[config.mk]
export PLATFORM = ihp-sg13g2
export DESIGN_NAME = pipelined_ctrl_unit_flat
export DESIGN_NICKNAME = d
export VERILOG_FILES = /design/src/rtl/ctrl_pkg.sv /design/src/rtl/pipelined_ctrl_unit_if.sv /design/src/rtl/ctrl_decode.sv /design/src/rtl/pipelined_ctrl_unit.sv /design/src/flat_wrapper.sv
export SDC_FILE = /design/constraint.sdc
export NUM_CORES = 1
export LEC_CHECK = 0
export BUFFER_PORTS_ARGS = -buffer_cell sg13g2_buf_4
export CAP_MARGIN = 5
export CORE_UTILIZATION = 40
export CTS_CLUSTER_DIAMETER = 60
export DETAILED_ROUTE_END_ITERATION = 10
export GPL_ROUTABILITY_DRIVEN = 0
export PLACE_DENSITY = 0.65
export SLEW_MARGIN = 30
export SYNTH_ARGS = -nofsm -noshare
export SYNTH_HDL_FRONTEND = slang
export SYNTH_SLANG_ARGS = --single-unit
[constraint.sdc]
create_clock -name clk -period 1.6 [get_ports clk]
set_input_delay 0.08 -clock clk [delete_from_list [all_inputs] [get_ports clk]]
set_output_delay 0.08 -clock clk [all_outputs]
set_load 0.01 [all_outputs]
[src/rtl/ctrl_pkg.sv]
// Shared definitions for the pipelined control unit: opcodes, ALUOp classes,
// the per-stage control bundles and the bubble constant.
// Optional feature macro: CTRL_JUMP_EN (adds JAL/JALR/LUI/AUIPC decode).
package ctrl_pkg;

  localparam int CTRL_OPCODE_W = 7;
  localparam int CTRL_REG_W    = 5;
  localparam int CTRL_ALUOP_W  = 2;

  localparam logic [CTRL_OPCODE_W-1:0] OP_R      = 7'b0110011;
  localparam logic [CTRL_OPCODE_W-1:0] OP_IALU   = 7'b0010011;
  localparam logic [CTRL_OPCODE_W-1:0] OP_BRANCH = 7'b1100011;
  localparam logic [CTRL_OPCODE_W-1:0] OP_LOAD   = 7'b0000011;
  localparam logic [CTRL_OPCODE_W-1:0] OP_STORE  = 7'b0100011;
  localparam logic [CTRL_OPCODE_W-1:0] OP_JAL    = 7'b1101111;
  localparam logic [CTRL_OPCODE_W-1:0] OP_JALR   = 7'b1100111;
  localparam logic [CTRL_OPCODE_W-1:0] OP_LUI    = 7'b0110111;
  localparam logic [CTRL_OPCODE_W-1:0] OP_AUIPC  = 7'b0010111;

  localparam logic [CTRL_ALUOP_W-1:0] ALUOP_ADD    = 2'b00;
  localparam logic [CTRL_ALUOP_W-1:0] ALUOP_BRANCH = 2'b01;
  localparam logic [CTRL_ALUOP_W-1:0] ALUOP_FUNCT  = 2'b10;

  // Full bundle as decoded in ID and held in the ID/EX register
  typedef struct packed {
    logic                    valid;
    logic                    alusrc;
    logic [CTRL_ALUOP_W-1:0] aluop;
    logic                    branch;
    logic                    memread;
    logic                    memwrite;
    logic                    regwrite;
    logic                    memtoreg;
    logic                    illegal;
`ifdef CTRL_JUMP_EN
    logic                    jump;
    logic                    jalr;
`endif
    logic [CTRL_REG_W-1:0]   rd;
  } ctrl_t;

  // EX/MEM keeps only what the MEM and WB stages still need
  typedef struct packed {
    logic                  valid;
    logic                  memread;
    logic                  memwrite;
    logic                  regwrite;
    logic                  memtoreg;
    logic [CTRL_REG_W-1:0] rd;
  } mem_t;

  // MEM/WB keeps only the write-back controls
  typedef struct packed {
    logic                  valid;
    logic                  regwrite;
    logic                  memtoreg;
    logic [CTRL_REG_W-1:0] rd;
  } wb_t;

  localparam ctrl_t BUBBLE = '0;

  function automatic mem_t to_mem(input ctrl_t c);
    mem_t m;
    m.valid    = c.valid;
    m.memread  = c.memread;
    m.memwrite = c.memwrite;
    m.regwrite = c.regwrite;
    m.memtoreg = c.memtoreg;
    m.rd       = c.rd;
    return m;
  endfunction

  function automatic wb_t to_wb(input mem_t m);
    wb_t w;
    w.valid    = m.valid;
    w.regwrite = m.regwrite;
    w.memtoreg = m.memtoreg;
    w.rd       = m.rd;
    return w;
  endfunction

endpackage

[src/rtl/pipelined_ctrl_unit_if.sv]
// Bus between the control unit and the datapath: ID-stage instruction fields,
// pipeline control inputs and the per-stage control outputs.
// Optional feature macro: CTRL_JUMP_EN (adds ex_jump / ex_jalr).
interface pipelined_ctrl_unit_if #(
  parameter int OPCODE_W = 7,
  parameter int REG_W    = 5,
  parameter int ALUOP_W  = 2,
  parameter int CNT_W    = 32
);
  logic                id_valid;
  logic [OPCODE_W-1:0] id_opcode;
  logic [REG_W-1:0]    id_rs1;
  logic [REG_W-1:0]    id_rs2;
  logic [REG_W-1:0]    id_rd;
  logic                freeze;
  logic                flush_ex;
  logic                hazard_stall;
  logic                ex_alusrc;
  logic [ALUOP_W-1:0]  ex_aluop;
  logic                ex_branch;
  logic                ex_illegal;
  logic [REG_W-1:0]    ex_rd;
  logic                mem_memread;
  logic                mem_memwrite;
  logic                mem_regwrite;
  logic [REG_W-1:0]    mem_rd;
  logic                wb_regwrite;
  logic                wb_memtoreg;
  logic [REG_W-1:0]    wb_rd;
  logic [CNT_W-1:0]    retired;
`ifdef CTRL_JUMP_EN
  logic                ex_jump;
  logic                ex_jalr;
`endif

  // Datapath / pipeline side
  modport master (
    output id_valid, id_opcode, id_rs1, id_rs2, id_rd, freeze, flush_ex,
    input  hazard_stall, ex_alusrc, ex_aluop, ex_branch, ex_illegal, ex_rd,
           mem_memread, mem_memwrite, mem_regwrite, mem_rd,
           wb_regwrite, wb_memtoreg, wb_rd, retired
`ifdef CTRL_JUMP_EN
    , input ex_jump, ex_jalr
`endif
  );

  // Control unit side
  modport slave (
    input  id_valid, id_opcode, id_rs1, id_rs2, id_rd, freeze, flush_ex,
    output hazard_stall, ex_alusrc, ex_aluop, ex_branch, ex_illegal, ex_rd,
           mem_memread, mem_memwrite, mem_regwrite, mem_rd,
           wb_regwrite, wb_memtoreg, wb_rd, retired
`ifdef CTRL_JUMP_EN
    , output ex_jump, ex_jalr
`endif
  );

endinterface

[src/rtl/ctrl_decode.sv]
// Combinational RV32I opcode decoder: opcode -> control bundle plus the
// source-register usage flags needed by hazard detection.
// Optional feature macro: CTRL_JUMP_EN (JAL/JALR/LUI/AUIPC become legal).
module ctrl_decode
  import ctrl_pkg::*;
(
  input  logic                     valid,
  input  logic [CTRL_OPCODE_W-1:0] opcode,
  input  logic [CTRL_REG_W-1:0]    rd,
  output ctrl_t                    ctrl,
  output logic                     uses_rs1,
  output logic                     uses_rs2
);

  // Opcode table; an invalid slot decodes to a bubble
  always_comb begin
    ctrl     = BUBBLE;
    uses_rs1 = 1'b0;
    uses_rs2 = 1'b0;
    if (valid) begin
      ctrl.valid = 1'b1;
      ctrl.rd    = rd;
      case (opcode)
        OP_R: begin
          ctrl.aluop    = ALUOP_FUNCT;
          ctrl.regwrite = 1'b1;
          uses_rs1      = 1'b1;
          uses_rs2      = 1'b1;
        end
        OP_IALU: begin
          ctrl.alusrc   = 1'b1;
          ctrl.aluop    = ALUOP_FUNCT;
          ctrl.regwrite = 1'b1;
          uses_rs1      = 1'b1;
        end
        OP_BRANCH: begin
          ctrl.aluop  = ALUOP_BRANCH;
          ctrl.branch = 1'b1;
          uses_rs1    = 1'b1;
          uses_rs2    = 1'b1;
        end
        OP_LOAD: begin
          ctrl.alusrc   = 1'b1;
          ctrl.aluop    = ALUOP_ADD;
          ctrl.memread  = 1'b1;
          ctrl.regwrite = 1'b1;
          ctrl.memtoreg = 1'b1;
          uses_rs1      = 1'b1;
        end
        OP_STORE: begin
          ctrl.alusrc   = 1'b1;
          ctrl.aluop    = ALUOP_ADD;
          ctrl.memwrite = 1'b1;
          uses_rs1      = 1'b1;
          uses_rs2      = 1'b1;
        end
`ifdef CTRL_JUMP_EN
        OP_JAL: begin
          ctrl.jump     = 1'b1;
          ctrl.regwrite = 1'b1;
        end
        OP_JALR: begin
          ctrl.jump     = 1'b1;
          ctrl.jalr     = 1'b1;
          ctrl.alusrc   = 1'b1;
          ctrl.regwrite = 1'b1;
          uses_rs1      = 1'b1;
        end
        OP_LUI, OP_AUIPC: begin
          ctrl.alusrc   = 1'b1;
          ctrl.aluop    = ALUOP_ADD;
          ctrl.regwrite = 1'b1;
        end
`endif
        default: ctrl.illegal = 1'b1;
      endcase
      // Writes to x0 are architecturally discarded
      if (rd == '0) ctrl.regwrite = 1'b0;
    end
  end

endmodule

[src/rtl/pipelined_ctrl_unit.sv]
// Control unit for the 5-stage RV32I pipeline: decodes the ID instruction,
// carries its controls through ID/EX, EX/MEM and MEM/WB, detects load-use
// hazards, inserts bubbles on hazard or branch flush, honours a global freeze
// and counts retired instructions.
// Optional feature macro: CTRL_JUMP_EN (adds jump decode and ex_jump/ex_jalr).
module pipelined_ctrl_unit
  import ctrl_pkg::*;
#(
  parameter int OPCODE_W = 7,
  parameter int REG_W    = 5,
  parameter int ALUOP_W  = 2,
  parameter int CNT_W    = 32
) (
  input  logic                  clk,
  input  logic                  rst_n,
  pipelined_ctrl_unit_if.slave  bus
);

  ctrl_t            id_ctrl;
  logic             uses_rs1;
  logic             uses_rs2;
  logic             hazard;
  ctrl_t            id_ex_p0;
  mem_t             ex_mem_p1;
  wb_t              mem_wb_p2;
  logic [CNT_W-1:0] retired_q;

  ctrl_decode u_decode (
    .valid    (bus.id_valid),
    .opcode   (bus.id_opcode),
    .rd       (bus.id_rd),
    .ctrl     (id_ctrl),
    .uses_rs1 (uses_rs1),
    .uses_rs2 (uses_rs2)
  );

  // Load-use: the load in EX has not fetched its data yet, so a dependent
  // instruction in ID must wait one cycle
  always_comb begin
    hazard = bus.id_valid & id_ex_p0.memread & (id_ex_p0.rd != '0) &
             ((uses_rs1 & (id_ex_p0.rd == bus.id_rs1)) |
              (uses_rs2 & (id_ex_p0.rd == bus.id_rs2)));
  end

  // Stage registers and retire counter: reset > freeze > bubble > advance
  always_ff @(posedge clk) begin
    if (!rst_n) begin
      id_ex_p0  <= BUBBLE;
      ex_mem_p1 <= to_mem(BUBBLE);
      mem_wb_p2 <= to_wb(to_mem(BUBBLE));
      retired_q <= '0;
    end else if (!bus.freeze) begin
      // ID -> EX
      id_ex_p0  <= (bus.flush_ex | hazard) ? BUBBLE : id_ctrl;
      // EX -> MEM
      ex_mem_p1 <= to_mem(id_ex_p0);
      // MEM -> WB
      mem_wb_p2 <= to_wb(ex_mem_p1);
      // WB -> retired
      if (mem_wb_p2.valid) retired_q <= retired_q + CNT_W'(1);
    end
  end

  assign bus.hazard_stall = hazard;
  assign bus.ex_alusrc    = id_ex_p0.alusrc;
  assign bus.ex_aluop     = id_ex_p0.aluop;
  assign bus.ex_branch    = id_ex_p0.branch;
  assign bus.ex_illegal   = id_ex_p0.illegal;
  assign bus.ex_rd        = id_ex_p0.rd;
  assign bus.mem_memread  = ex_mem_p1.memread;
  assign bus.mem_memwrite = ex_mem_p1.memwrite;
  assign bus.mem_regwrite = ex_mem_p1.regwrite;
  assign bus.mem_rd       = ex_mem_p1.rd;
  assign bus.wb_regwrite  = mem_wb_p2.regwrite;
  assign bus.wb_memtoreg  = mem_wb_p2.memtoreg;
  assign bus.wb_rd        = mem_wb_p2.rd;
  assign bus.retired      = retired_q;
`ifdef CTRL_JUMP_EN
  assign bus.ex_jump      = id_ex_p0.jump;
  assign bus.ex_jalr      = id_ex_p0.jalr;
`endif

endmodule
[src/flat_wrapper.sv]
// flat-port wrapper written by rule: the top's interface ports become plain ports
module pipelined_ctrl_unit_flat import ctrl_pkg::*;
#(
  parameter int OPCODE_W = 7,
  parameter int REG_W    = 5,
  parameter int ALUOP_W  = 2,
  parameter int CNT_W    = 32
)
  (clk, rst_n, bus_id_valid, bus_id_opcode, bus_id_rs1, bus_id_rs2, bus_id_rd, bus_freeze, bus_flush_ex, bus_hazard_stall, bus_ex_alusrc, bus_ex_aluop, bus_ex_branch, bus_ex_illegal, bus_ex_rd, bus_mem_memread, bus_mem_memwrite, bus_mem_regwrite, bus_mem_rd, bus_wb_regwrite, bus_wb_memtoreg, bus_wb_rd, bus_retired);
  pipelined_ctrl_unit_if #(.OPCODE_W(OPCODE_W), .REG_W(REG_W), .ALUOP_W(ALUOP_W), .CNT_W(CNT_W)) bus_i ();
  input  logic clk;
  input  logic rst_n;
  input wire logic [$bits(bus_i.id_valid)-1:0] bus_id_valid;
  input wire logic [$bits(bus_i.id_opcode)-1:0] bus_id_opcode;
  input wire logic [$bits(bus_i.id_rs1)-1:0] bus_id_rs1;
  input wire logic [$bits(bus_i.id_rs2)-1:0] bus_id_rs2;
  input wire logic [$bits(bus_i.id_rd)-1:0] bus_id_rd;
  input wire logic [$bits(bus_i.freeze)-1:0] bus_freeze;
  input wire logic [$bits(bus_i.flush_ex)-1:0] bus_flush_ex;
  output wire logic [$bits(bus_i.hazard_stall)-1:0] bus_hazard_stall;
  output wire logic [$bits(bus_i.ex_alusrc)-1:0] bus_ex_alusrc;
  output wire logic [$bits(bus_i.ex_aluop)-1:0] bus_ex_aluop;
  output wire logic [$bits(bus_i.ex_branch)-1:0] bus_ex_branch;
  output wire logic [$bits(bus_i.ex_illegal)-1:0] bus_ex_illegal;
  output wire logic [$bits(bus_i.ex_rd)-1:0] bus_ex_rd;
  output wire logic [$bits(bus_i.mem_memread)-1:0] bus_mem_memread;
  output wire logic [$bits(bus_i.mem_memwrite)-1:0] bus_mem_memwrite;
  output wire logic [$bits(bus_i.mem_regwrite)-1:0] bus_mem_regwrite;
  output wire logic [$bits(bus_i.mem_rd)-1:0] bus_mem_rd;
  output wire logic [$bits(bus_i.wb_regwrite)-1:0] bus_wb_regwrite;
  output wire logic [$bits(bus_i.wb_memtoreg)-1:0] bus_wb_memtoreg;
  output wire logic [$bits(bus_i.wb_rd)-1:0] bus_wb_rd;
  output wire logic [$bits(bus_i.retired)-1:0] bus_retired;
  assign bus_i.id_valid = bus_id_valid;
  assign bus_i.id_opcode = bus_id_opcode;
  assign bus_i.id_rs1 = bus_id_rs1;
  assign bus_i.id_rs2 = bus_id_rs2;
  assign bus_i.id_rd = bus_id_rd;
  assign bus_i.freeze = bus_freeze;
  assign bus_i.flush_ex = bus_flush_ex;
  assign bus_hazard_stall = bus_i.hazard_stall;
  assign bus_ex_alusrc = bus_i.ex_alusrc;
  assign bus_ex_aluop = bus_i.ex_aluop;
  assign bus_ex_branch = bus_i.ex_branch;
  assign bus_ex_illegal = bus_i.ex_illegal;
  assign bus_ex_rd = bus_i.ex_rd;
  assign bus_mem_memread = bus_i.mem_memread;
  assign bus_mem_memwrite = bus_i.mem_memwrite;
  assign bus_mem_regwrite = bus_i.mem_regwrite;
  assign bus_mem_rd = bus_i.mem_rd;
  assign bus_wb_regwrite = bus_i.wb_regwrite;
  assign bus_wb_memtoreg = bus_i.wb_memtoreg;
  assign bus_wb_rd = bus_i.wb_rd;
  assign bus_retired = bus_i.retired;
  pipelined_ctrl_unit #(.OPCODE_W(OPCODE_W), .REG_W(REG_W), .ALUOP_W(ALUOP_W), .CNT_W(CNT_W)) u_core (.clk(clk), .rst_n(rst_n), .bus(bus_i));
endmodule
[Yosys cells after proc, flatten, opt, wreduce, memory -nomap -nowiden]
Index checks and enable logic that the tools add are counted.
Word-level totals
  output and inout bits: 58
  logic and storage cells: 59
  register bits after elaboration: 65
Operators by class
  add/sub/neg operators: 1
  mux-type cells: 14
  reductions and logical operators: 8
  eq/ne operators: 7
  bitwise gates (word level): 8
Operators with widths (number)
  $add A32 B1 Y32 const B: 1
  $mux W15: 2
  $eq A7 B6 Y1 const B: 2
  $mux W1: 11
  $eq A5 B5 Y1: 2
  $reduce_or A3 Y1: 3
  $eq A7 B2 Y1 const B: 1
  $eq A7 B5 Y1 const B: 1
  $eq A7 B7 Y1 const B: 1
  $and A1 B1 Y1: 5
  $logic_not A5 Y1: 1
  $reduce_bool A5 Y1: 1
  $reduce_or A5 Y1: 1
  $pmux W2 S2: 1
  $or A1 B1 Y1: 2
  $reduce_and A2 Y1: 1
  $reduce_or A2 Y1: 1
  $not A1 Y1: 1

[Depth between registers and ports, before layout]
Gate-level depths: netlist of run 1.
  depth in word-level cells: 9
  gate-level depth with buffers: 6
  mapped depth without buffers: 5

[Modules after synthesis]
Synthesis of run 1 repeated with hierarchy kept, for this count alone.
Unflattened totals
  cell total of the unflattened synthesis: 446
  area, all modules: 7097.3 µm²
By module, submodules not included
  pipelined_ctrl_unit: times used 1, area each 6776.2 µm², cells each 414
  ctrl_decode: times used 1, area each 321.1 µm², cells each 32

[Worst setup path after synthesis of run 1]
OpenSTA, ideal clock, no wires.
  kind: register to register
  start point: register u_core.retired_q[0] (netlist: u_core.bus.retired[0])
  end point: register u_core.retired_q[31] (netlist: u_core.bus.retired[31])
  arrival time: 1099 ps
  path slack: 379 ps
  setup time: 122 ps
  path buffers: 0
  data required time: 1478 ps
  cell stages (with the launch flop): 6
  period minus slack after synthesis: 1221 ps
  cells stage by stage: dfrbpq_1 -> nand3b_1 -> nor3_2 -> nand4_1 -> nor3_1 -> mux2_1
Between the ends
  cells in the longest elaborated chain, start to end: 1
Ends and longest elaborated chain
  start, declared: line pipelined_ctrl_unit.sv:26  | logic [CNT_W-1:0] retired_q;
  start signal, assigned: line pipelined_ctrl_unit.sv:60  | if (mem_wb_p2.valid) retired_q <= retired_q + CNT_W'(1);
  $add A32 B1 Y32: line pipelined_ctrl_unit.sv:60
Every way passes these cells.
A chain may end at the register's enable or synchronous reset.

[Worst setup path in the final report of run 1]
  start point: register u_core.id_ex_p0, in the netlist u_core.bus.ex_rd[0]
  end point: output port bus_hazard_stall
Between the ends
  cells in the longest elaborated chain, start to end: 4
  elaborated cells between the ends (all ways): 8
  those cells by class: 2 x eq/ne; 5 x bitwise; 1 x reduce/logical
Ends and longest elaborated chain
  start, declared: line pipelined_ctrl_unit.sv:23  | ctrl_t id_ex_p0;
  start signal, assigned: line pipelined_ctrl_unit.sv:54  | id_ex_p0 <= (bus.flush_ex | hazard) ? BUBBLE : id_ctrl;
  $eq A5 B5 Y1 (on tied branches): line pipelined_ctrl_unit.sv:41, pipelined_ctrl_unit.sv:42
  $and A1 B1 Y1 (on tied branches): line pipelined_ctrl_unit.sv:41, pipelined_ctrl_unit.sv:42
  $or A1 B1 Y1: line pipelined_ctrl_unit.sv:41  | ((uses_rs1 & (id_ex_p0.rd == bus.id_rs1)) |
  $and A1 B1 Y1 (*): line pipelined_ctrl_unit.sv:40  | hazard = bus.id_valid & id_ex_p0.memread & (id_ex_p0.rd != '0) &
  end, declared: line flat_wrapper.sv:20  | output wire logic [$bits(bus_i.hazard_stall)-1:0] bus_hazard_stall;
Every way passes the cells marked *; elsewhere a longest branch is shown, timed or not.

==> results of run 1 <==
-- layout by cell type, fill, tap and decap left out --
cell type	n
a21oi_1	24
a221oi_1	1
and2_1	12
and3_1	2
and4_1	3
buf_1	22
buf_2	3
buf_4	85
buf_8	16
dfrbpq_1	60
dfrbpq_2	2
dlygate4sd3_1	10
inv_1	7
mux2_1	1
nand2_1	47
nand2b_1	20
nand3_1	12
nand3b_1	1
nand4_1	15
nor2_1	28
nor2b_1	3
nor3_1	3
nor3_2	2
nor4_1	4
o21ai_1	18
or3_1	6
tiehi	62
xnor2_1	14
xor2_1	22
-- kinds of logic after synthesis --
group / after synthesis / synth area share
compound gates: 43 / 0.0702
other cells: 1 / 0.00129
xor+xnor: 36 / 0.0928
simple gates: 158 / 0.248
mux: 1 / 0.00322
flops: 62 / 0.539
buf+inv: 36 / 0.0454
-- layer usage --
metal   track usage  part of all wire  up-vias
Metal5            0                 0        -
Metal4            0            0.0094        0
Metal3        0.105              0.47       22
Metal2        0.152              0.52     1115
Metal1            -                 -     1438
-- flip-flops by register name (all words and copies together), names as in the netlist, 2 cells and up --
name and flops:
u_core.bus.retired 32, u_core.bus.ex_rd 5, u_core.bus.mem_rd 5, u_core.bus.wb_rd 5, u_core.id_ex_p0 4, u_core.bus.ex_aluop 2
u_core.ex_mem_p1 2
-- power breakdown --
group          internal (mW)  switching (mW)
Clock                  0.755           0.421
Combinational         0.0743          0.0651
Sequential              2.11         0.00511
-- area by class of cell --
class	instances	area, um^2	share of cell area
flip-flops and latches	62	3040	0.389
multi-input cells	238	2330	0.298
repair buffers	119	1570	0.201
tie cells	62	450	0.0575
clock buffers	17	392	0.0501
inverters	5	27.2	0.00348
clock inverters	2	10.9	0.00139
-- worst min-delay path, delay by kind of cell --
family                 cells  cell delay [ns]
and+or+nand+nor            2             0.10
buffers and inverters      1             0.06
AOI/OAI and AO/OA          2             0.09
-- repair_timing --
| item | CTS | global route |
|---|---|---|
| gates resized for setup | 1 | 2 |
| setup buffers | 1 | 0 |
| setup endpoints to repair | 1 | 1 |
| hold buffers | 10 | 0 |
| hold endpoints to repair | 15 | 0 |
-- how the worst min path moves through the flow --
stage                 startpoint                      to  slack (ns)  cells after the start
finish              bus_id_valid   u_core.bus.ex_illegal        0.05                      5
global route        bus_id_valid   u_core.bus.ex_illegal        0.04                      5
CTS                 bus_id_valid   u_core.bus.ex_illegal        0.04                      5
detailed placement  bus_id_rd[0]     u_core.bus.ex_rd[0]        0.26                      3
global placement    bus_id_rd[4]     u_core.bus.ex_rd[4]        0.26                      3
floorplan                  rst_n  u_core.bus.retired[24]        0.17                      1
==> run metrics, run 1 <==
Leakage=425 nW; final setup fails=0; critical path class=flop to output port; ANT nets after route=0; clock tree buffer depth=2; setup_tns=0 ns; Pre-antenna DRT Iters=4; Setup crit start kind=flop; status=finished, violations left; failing checks=fanout limit; post-route cell area=7820 um^2; Max Slew Vio Count=0; crit path max-delay cell type=dfrbpq_1; largest net degree at the start of global routing=17; worst-skew pair later-pin latency=0.33 ns; FF-to-FF End=u_core.bus.retired[17]; worst clock skew=about 0.0027 ns; placed instance area=7240 um^2; Layout Nets=532; R2R cell count=7; initial drt markers=103; dominant synthesized flop cell=dfrbpq_1; Hold WS=0.0473 ns; CTS Buf Count=17; crit-path max FO=6; antenna violations before repair=0; total vias in the final route=around 2600; vias in the first global route=approximately 2700; I/O pin cnt=85; Metal2 Wirelength=around 5.4 mm; Reg-to-Reg Start=u_core.bus.retired[5]; Final period util=0.921; Root Driver=buf_4; CTS tree=built; Yosys cell types=25; Slew @ Worst Pin=0.356 ns; post-route core utilization=0.565; wire length on Metal4=97 um; Starting Density=0.407; cells after synthesis=337; Port Buffers=84; gr ovfl total=0; RSZ-0062 raised after global routing=false; post-DP HPWL=8.23 mm; Hold Path Class=input port to flop; YS warnings=1; flop-to-flop setup slack=0.20 ns; PnR worst setup slack=0.127 ns; Worst Path Required=1.52 ns; critical path, cell by cell=xor2_1 -> nor4_1 -> nand3_1 -> a221oi_1 -> buf_2 -> buf_4; Setup crit end=bus_hazard_stall; most frequent cells after synthesis=62 x dfrbpq_1, 47 x nand2_1, 29 x buf_1, 28 x nor2_1, 24 x a21oi_1; WP buf/inv=2; Syn-to-layout area delta=38.9%; Antenna diodes=0; Synth area leader=dfrbpq_1; register area share after synthesis=0.539; crit end category=output port; first-pass GRT wire length=16.8 mm; share of the synthesized area in the top cell type=0.539; fraction of layout cells with a size suffix above 1=0.214; flops & latches, synth=62; # H-tree levels=4; Maximum Capacitance Violations=0; minimum clock period=1.47 ns; WP data arrival=1.39 ns; Syn Area/Cell=between 15 and 20 um^2; clk slew on worst S/H paths=around 0.030 ns; worst vdd ir=7.54 mV; Slew HR=0.858; Fmax=679 MHz; pins over their fanout limit=1; synthesized area=5630 um^2; Core Area=13800 um^2; top-count cell post-synth=dfrbpq_1; final WL=between 10 and 15 mm; routed wl Metal3=slightly below 5 mm; Total GRT Usage=0.0631; drt via density=5.10; # rows=31; Final Hold Viols=0; Cell Pwr Density=438 nW/um^2; DIE AREA=between 20000 and 25000 um^2; post-route insts no fill=505; Levels on crit path=6; Die X=154 um; Overall Power=3.43 mW; # fillers=between 700 and 800; CP max stage delay=between 0.2 and 0.25 ns; WL per Instance=20.5 um; clock sinks=62; CP startpoint=u_core.bus.ex_rd[0]; Top delay family on crit path=simple AND/OR/NAND/NOR gates; # Taps=0; ranking of synthesized cells by area=dfrbpq_1 54%, nand2_1 6.1%, xor2_1 5.7%; Die Y-Extent=154 um; setup slack after placement=approximately 0.23 ns; post-route DRC violation count=0; cell count after placement=between 400 and 500
No activity file was read; power rests on OpenSTA's default activity.
==> inputs of run 2 (changes only) <==
Settings changed: CORE_UTILIZATION 40 to 54, PLACE_DENSITY 0.65 to 0.84.
==> run metrics, run 2 (same netlist as run 1, synthesis figures left out) <==
status=finished, violations left; failing checks=fanout limit; Syn-to-layout area delta=38.9%; crit-path max FO=6; Overall Power=3.44 mW; Fmax=679 MHz; CP startpoint=u_core.bus.ex_rd[2]; Root Driver=buf_4; Die X=approximately 140 um; critical path class=flop to output port; Reg-to-Reg Start=u_core.bus.retired[0]; # Taps=0; WP data arrival=1.39 ns; clock sinks=62; I/O pin cnt=85; pins over their fanout limit=1; CTS tree=built; minimum clock period=1.47 ns; Metal2 Wirelength=6.33 mm; clk slew on worst S/H paths=0.03 ns; Layout Nets=530; Final period util=0.920; Antenna diodes=0; Pre-antenna DRT Iters=4; Total GRT Usage=0.0834; Hold Path Class=input port to flop; total vias in the final route=about 2600; max layer used=Metal4; Max Slew Vio Count=0; Slew HR=0.857; crit end category=output port; routed wl Metal3=4.25 mm; Cell Pwr Density=440 nW/um^2; initial drt markers=~190; Port Buffers=84; worst clock skew=roughly 0.0044 ns; # H-tree levels=4; antenna violations before repair=0; Maximum Capacitance Violations=0; most frequent cells in the layout=85 x buf_4, 62 x tiehi, 59 x dfrbpq_1; vias in the first global route=2685; CTS Buf Count=17; post-DP HPWL=8.54 mm; largest net degree at the start of global routing=17; post-route DRC violation count=0; clock tree buffer depth=2; drt via density=roughly 5.2; HP Start=bus_id_valid; final WL=10.9 mm; Slew @ Worst Pin=0.358 ns; wire length on Metal4=337 um; WL per Instance=21.7 um; gr ovfl total=0; Final Hold Viols=0; first-pass GRT wire length=around 17 mm; # rows=26; Core Area=10000 um^2; fraction of layout cells with a size suffix above 1=0.217; DIE AREA=between 15000 and 20000 um^2; PnR worst setup slack=between 0.1 and 0.15 ns; ANT nets after route=0; worst vdd ir=about 4.7 mV; Worst Path Required=1.52 ns; final setup fails=0; commonest non-fill, non-tap cell in the layout=buf_4; setup slack after placement=0.194 ns; Starting Density=0.563; max FFs per register=32; Setup crit start kind=flop; worst-skew pair later-pin latency=0.33 ns; Leakage=191 nW; Die Y-Extent=137 um
run 2: worst max-delay path: stages, from the launching register on:
cell and delay [ns]:
dfrbpq_2 0.23, xor2_1 0.12, nor4_1 0.17, nand3_1 0.12, a221oi_1 0.19, buf_2 0.13
buf_4 0.09
run 2: path summary, 6_finish.rpt:
| kind | end | slack (ns) | cells past startpoint |
|---|---|---|---|
| max reg2reg | u_core.bus.retired[21] | 0.17 | 7 |
| min | u_core.id_ex_p0[14] | 0.02 | 5 |
| max | bus_hazard_stall | 0.13 | 6 |
| min reg2reg | u_core.id_ex_p0[14] | 0.29 | 2 |
run 2: metrics by stage:
step / cell area (um^2) / cells / util / hold slack [ns] / setup TNS (ns)
after global placement: 7240 / 472 / 0.724 / 0.253 / 0
final: 7820 / 503 / 0.782 / 0.0213 / 0
after global routing: 7820 / 503 / 0.782 / 0.0409 / -0.00265
after detailed placement: 7240 / 472 / 0.724 / 0.258 / 0
after CTS: 7810 / 502 / 0.781 / 0.0102 / 0
after floorplan: 6070 / 398 / - / 0.167 / 0
run 2: repair_timing:
item / in CTS / in global routing
pin swaps: 0 / 1
setup buffers: 1 / 1
hold endpoints to repair: 14 / 0
resized for setup: 1 / 3
setup endpoints to repair: 1 / 1
gates cloned: 0 / 0
hold buffers: 10 / 0
run 2: power by group:
group | total, mW | switching, mW | internal [mW]
clock network | 1.19 | 0.434 | 0.756
logic | 0.139 | 0.0660 | 0.0728
registers | 2.11 | 0.00574 | 2.11
run 2: layout make-up:
cell class                 instances  area, um^2
sequential                        62        3040
multi-input combinational        238        2330
fill                             437        2180
timing repair buffer             117        1570
tie                               62         450
clock buffer                      17         392
inverter                           5        27.2
clock inverter                     2        10.9
run 2: routing by layer:
layer   vias to the layer above  GRT usage
Metal3                       61      0.114
Metal2                     1126      0.235
Metal1                     1427          -
Metal5                        -          0
Metal4                        0          0
==> inputs of run 3 (changes only) <==
Settings changed: CORE_UTILIZATION 54 to 58, PLACE_DENSITY 0.84 to 0.89.
Clock period 1.6 ns to 1.85 ns, I/O delays scaled along.
==> run metrics, run 3 (same netlist as run 1, synthesis figures left out) <==
status=finished, violations left; failing checks=fanout limit; crit-path max FO=8; Core Area=9250 um^2; Leakage=148 nW; total vias in the final route=between 2000 and 3000; initial drt markers=211; Hold Path Sink=u_core.id_ex_p0[14]; fraction of layout cells with a size suffix above 1=0.206; flop-to-flop setup slack=about 0.3 ns; Max Slew Vio Count=0; max FFs per register=32; Clk network pwr share=0.342; ANT nets after route=0; drt via density=5.37; gr ovfl total=0; setup slack after placement=0.333 ns; worst clock skew=slightly above 0.005 ns; cell count after placement=471; final WL=11.8 mm; I/O pin cnt=between 80 and 90; Port Buffers=84; HP Start=bus_freeze; CTS Buf Count=17; pins over their fanout limit=1; commonest non-fill, non-tap cell in the layout=buf_4; Pre-antenna DRT Iters=4; post-route cell area=7750 um^2; Fmax=594 MHz; FF-to-FF End=u_core.bus.retired[21]; Total GRT Usage=0.0968; # H-tree levels=4; combinational share of power=0.042; Slew HR=0.841; crit end category=output port; final setup fails=0; antenna violations before repair=0; minimum clock period=about 1.7 ns; Seq pwr share=0.617; Die X=~130 um; Antenna diodes=0; RSZ-0062 raised after global routing=false; R2R cell count=7; Layout Nets=526; Starting Density=0.609; critical path class=flop to output port; Final period util=0.910; placed instance area=approximately 7000 um^2; CTS tree=built; Slew @ Worst Pin=0.398 ns; # Taps=0; largest net degree at the start of global routing=17; worst vdd ir=roughly 3.3 mV; WL per Instance=between 20 and 25 um; Worst Path Required=1.76 ns; worst-skew pair later-pin latency=0.33 ns; # rows=25; clk slew on worst S/H paths=0.03 ns; P_int=2.54 mW; sw frac=0.144; Syn-to-layout area delta=37.6%; WP data arrival=1.59 ns; Hold Path Class=input port to flop; clock sinks=62; Root Driver=buf_4; Setup crit start kind=flop; Die Y-Extent=134 um; PnR worst setup slack=0.167 ns; Reg-to-Reg Start=u_core.bus.retired[0]; clock tree buffer depth=2; vias in the first global route=2811; hold path depth=4; PostCTS Resize Cnt=0; most frequent cells in the layout=85 x buf_4, 62 x dfrbpq_1, 62 x tiehi; post-route insts no fill=499; first-pass GRT wire length=19.0 mm; Net Sw Power=0.426 mW; Final Hold Viols=0; Maximum Capacitance Violations=0; post-route DRC violation count=0; Cell Pwr Density=between 300 and 400 nW/um^2; post-DP HPWL=~9 mm; DIE AREA=17800 um^2; setup_tns=0 ns; Hold WS=about 0.023 ns
-- run 3: metal layers --
| layer | track usage | part of all wire | routed length, um | vias to the layer above |
|---|---|---|---|---|
| Metal1 | - | - | - | 1424 |
| Metal4 | 0 | 0.041 | 488 | 0 |
| Metal2 | 0.270 | 0.58 | 6840 | 1184 |
| Metal5 | 0 | 0 | 0 | - |
| Metal3 | 0.134 | 0.38 | 4490 | 71 |
-- run 3: power groups by stage --
stage | sequential [mW] | combinational, mW | clock [mW]
finish | 1.83 | 0.123 | 1.01
global route | 1.83 | 0.135 | 1.09
CTS | 1.83 | 0.119 | 1.03
detailed placement | 1.84 | 0.107 | 0
global placement | 1.84 | 0.105 | 0
floorplan | 1.84 | 0.0547 | 0
-- run 3: cell type report --
class,count,area (um^2)
Inverter,5,27.2
Tie cell,62,450
Sequential cell,62,3040
Timing Repair Buffer,113,1500
Clock buffer,17,392
Fill cell,375,1500
Multi-Input combinational cell,238,2330
Clock inverter,2,10.9
-- run 3: per-stage QoR --
step	total power, mW	util
4_1_cts	2.98	0.838
3_5_place_dp	1.95	0.779
5_1_grt	3.06	0.838
3_3_place_gp	1.95	0.779
6_report	2.96	0.838
2_1_floorplan	1.90	-
-- run 3: worst max-delay path by stage --
stage / start / end / slack, ns / depth (start not counted)
2_1_floorplan: u_core.bus.retired[0] / u_core.bus.retired[31] / 0.63 / 5
3_3_place_gp: u_core.bus.ex_rd[1] / bus_hazard_stall / 0.41 / 6
3_5_place_dp: u_core.bus.retired[0] / u_core.bus.retired[21] / 0.33 / 7
4_1_cts: u_core.bus.ex_rd[2] / bus_hazard_stall / 0.17 / 6
5_1_grt: u_core.bus.ex_rd[2] / bus_hazard_stall / 0.05 / 6
6_report: u_core.bus.ex_rd[2] / bus_hazard_stall / 0.17 / 6
-- run 3: repair_timing --
item                                    in CTS  in global routing
setup buffers                                1                  0
hold endpoints to repair                    13                  0
hold buffers                                 8                  0
endpoints found under the setup margin       1                  0
-- run 3: worst max-delay path, cell delays in order, from the launching register on --
cell and delay [ns]:
dfrbpq_1 0.26, xor2_1 0.12, nor3_1 0.14, nand3_1 0.13
a221oi_1 0.23, buf_1 0.22, buf_4 0.15
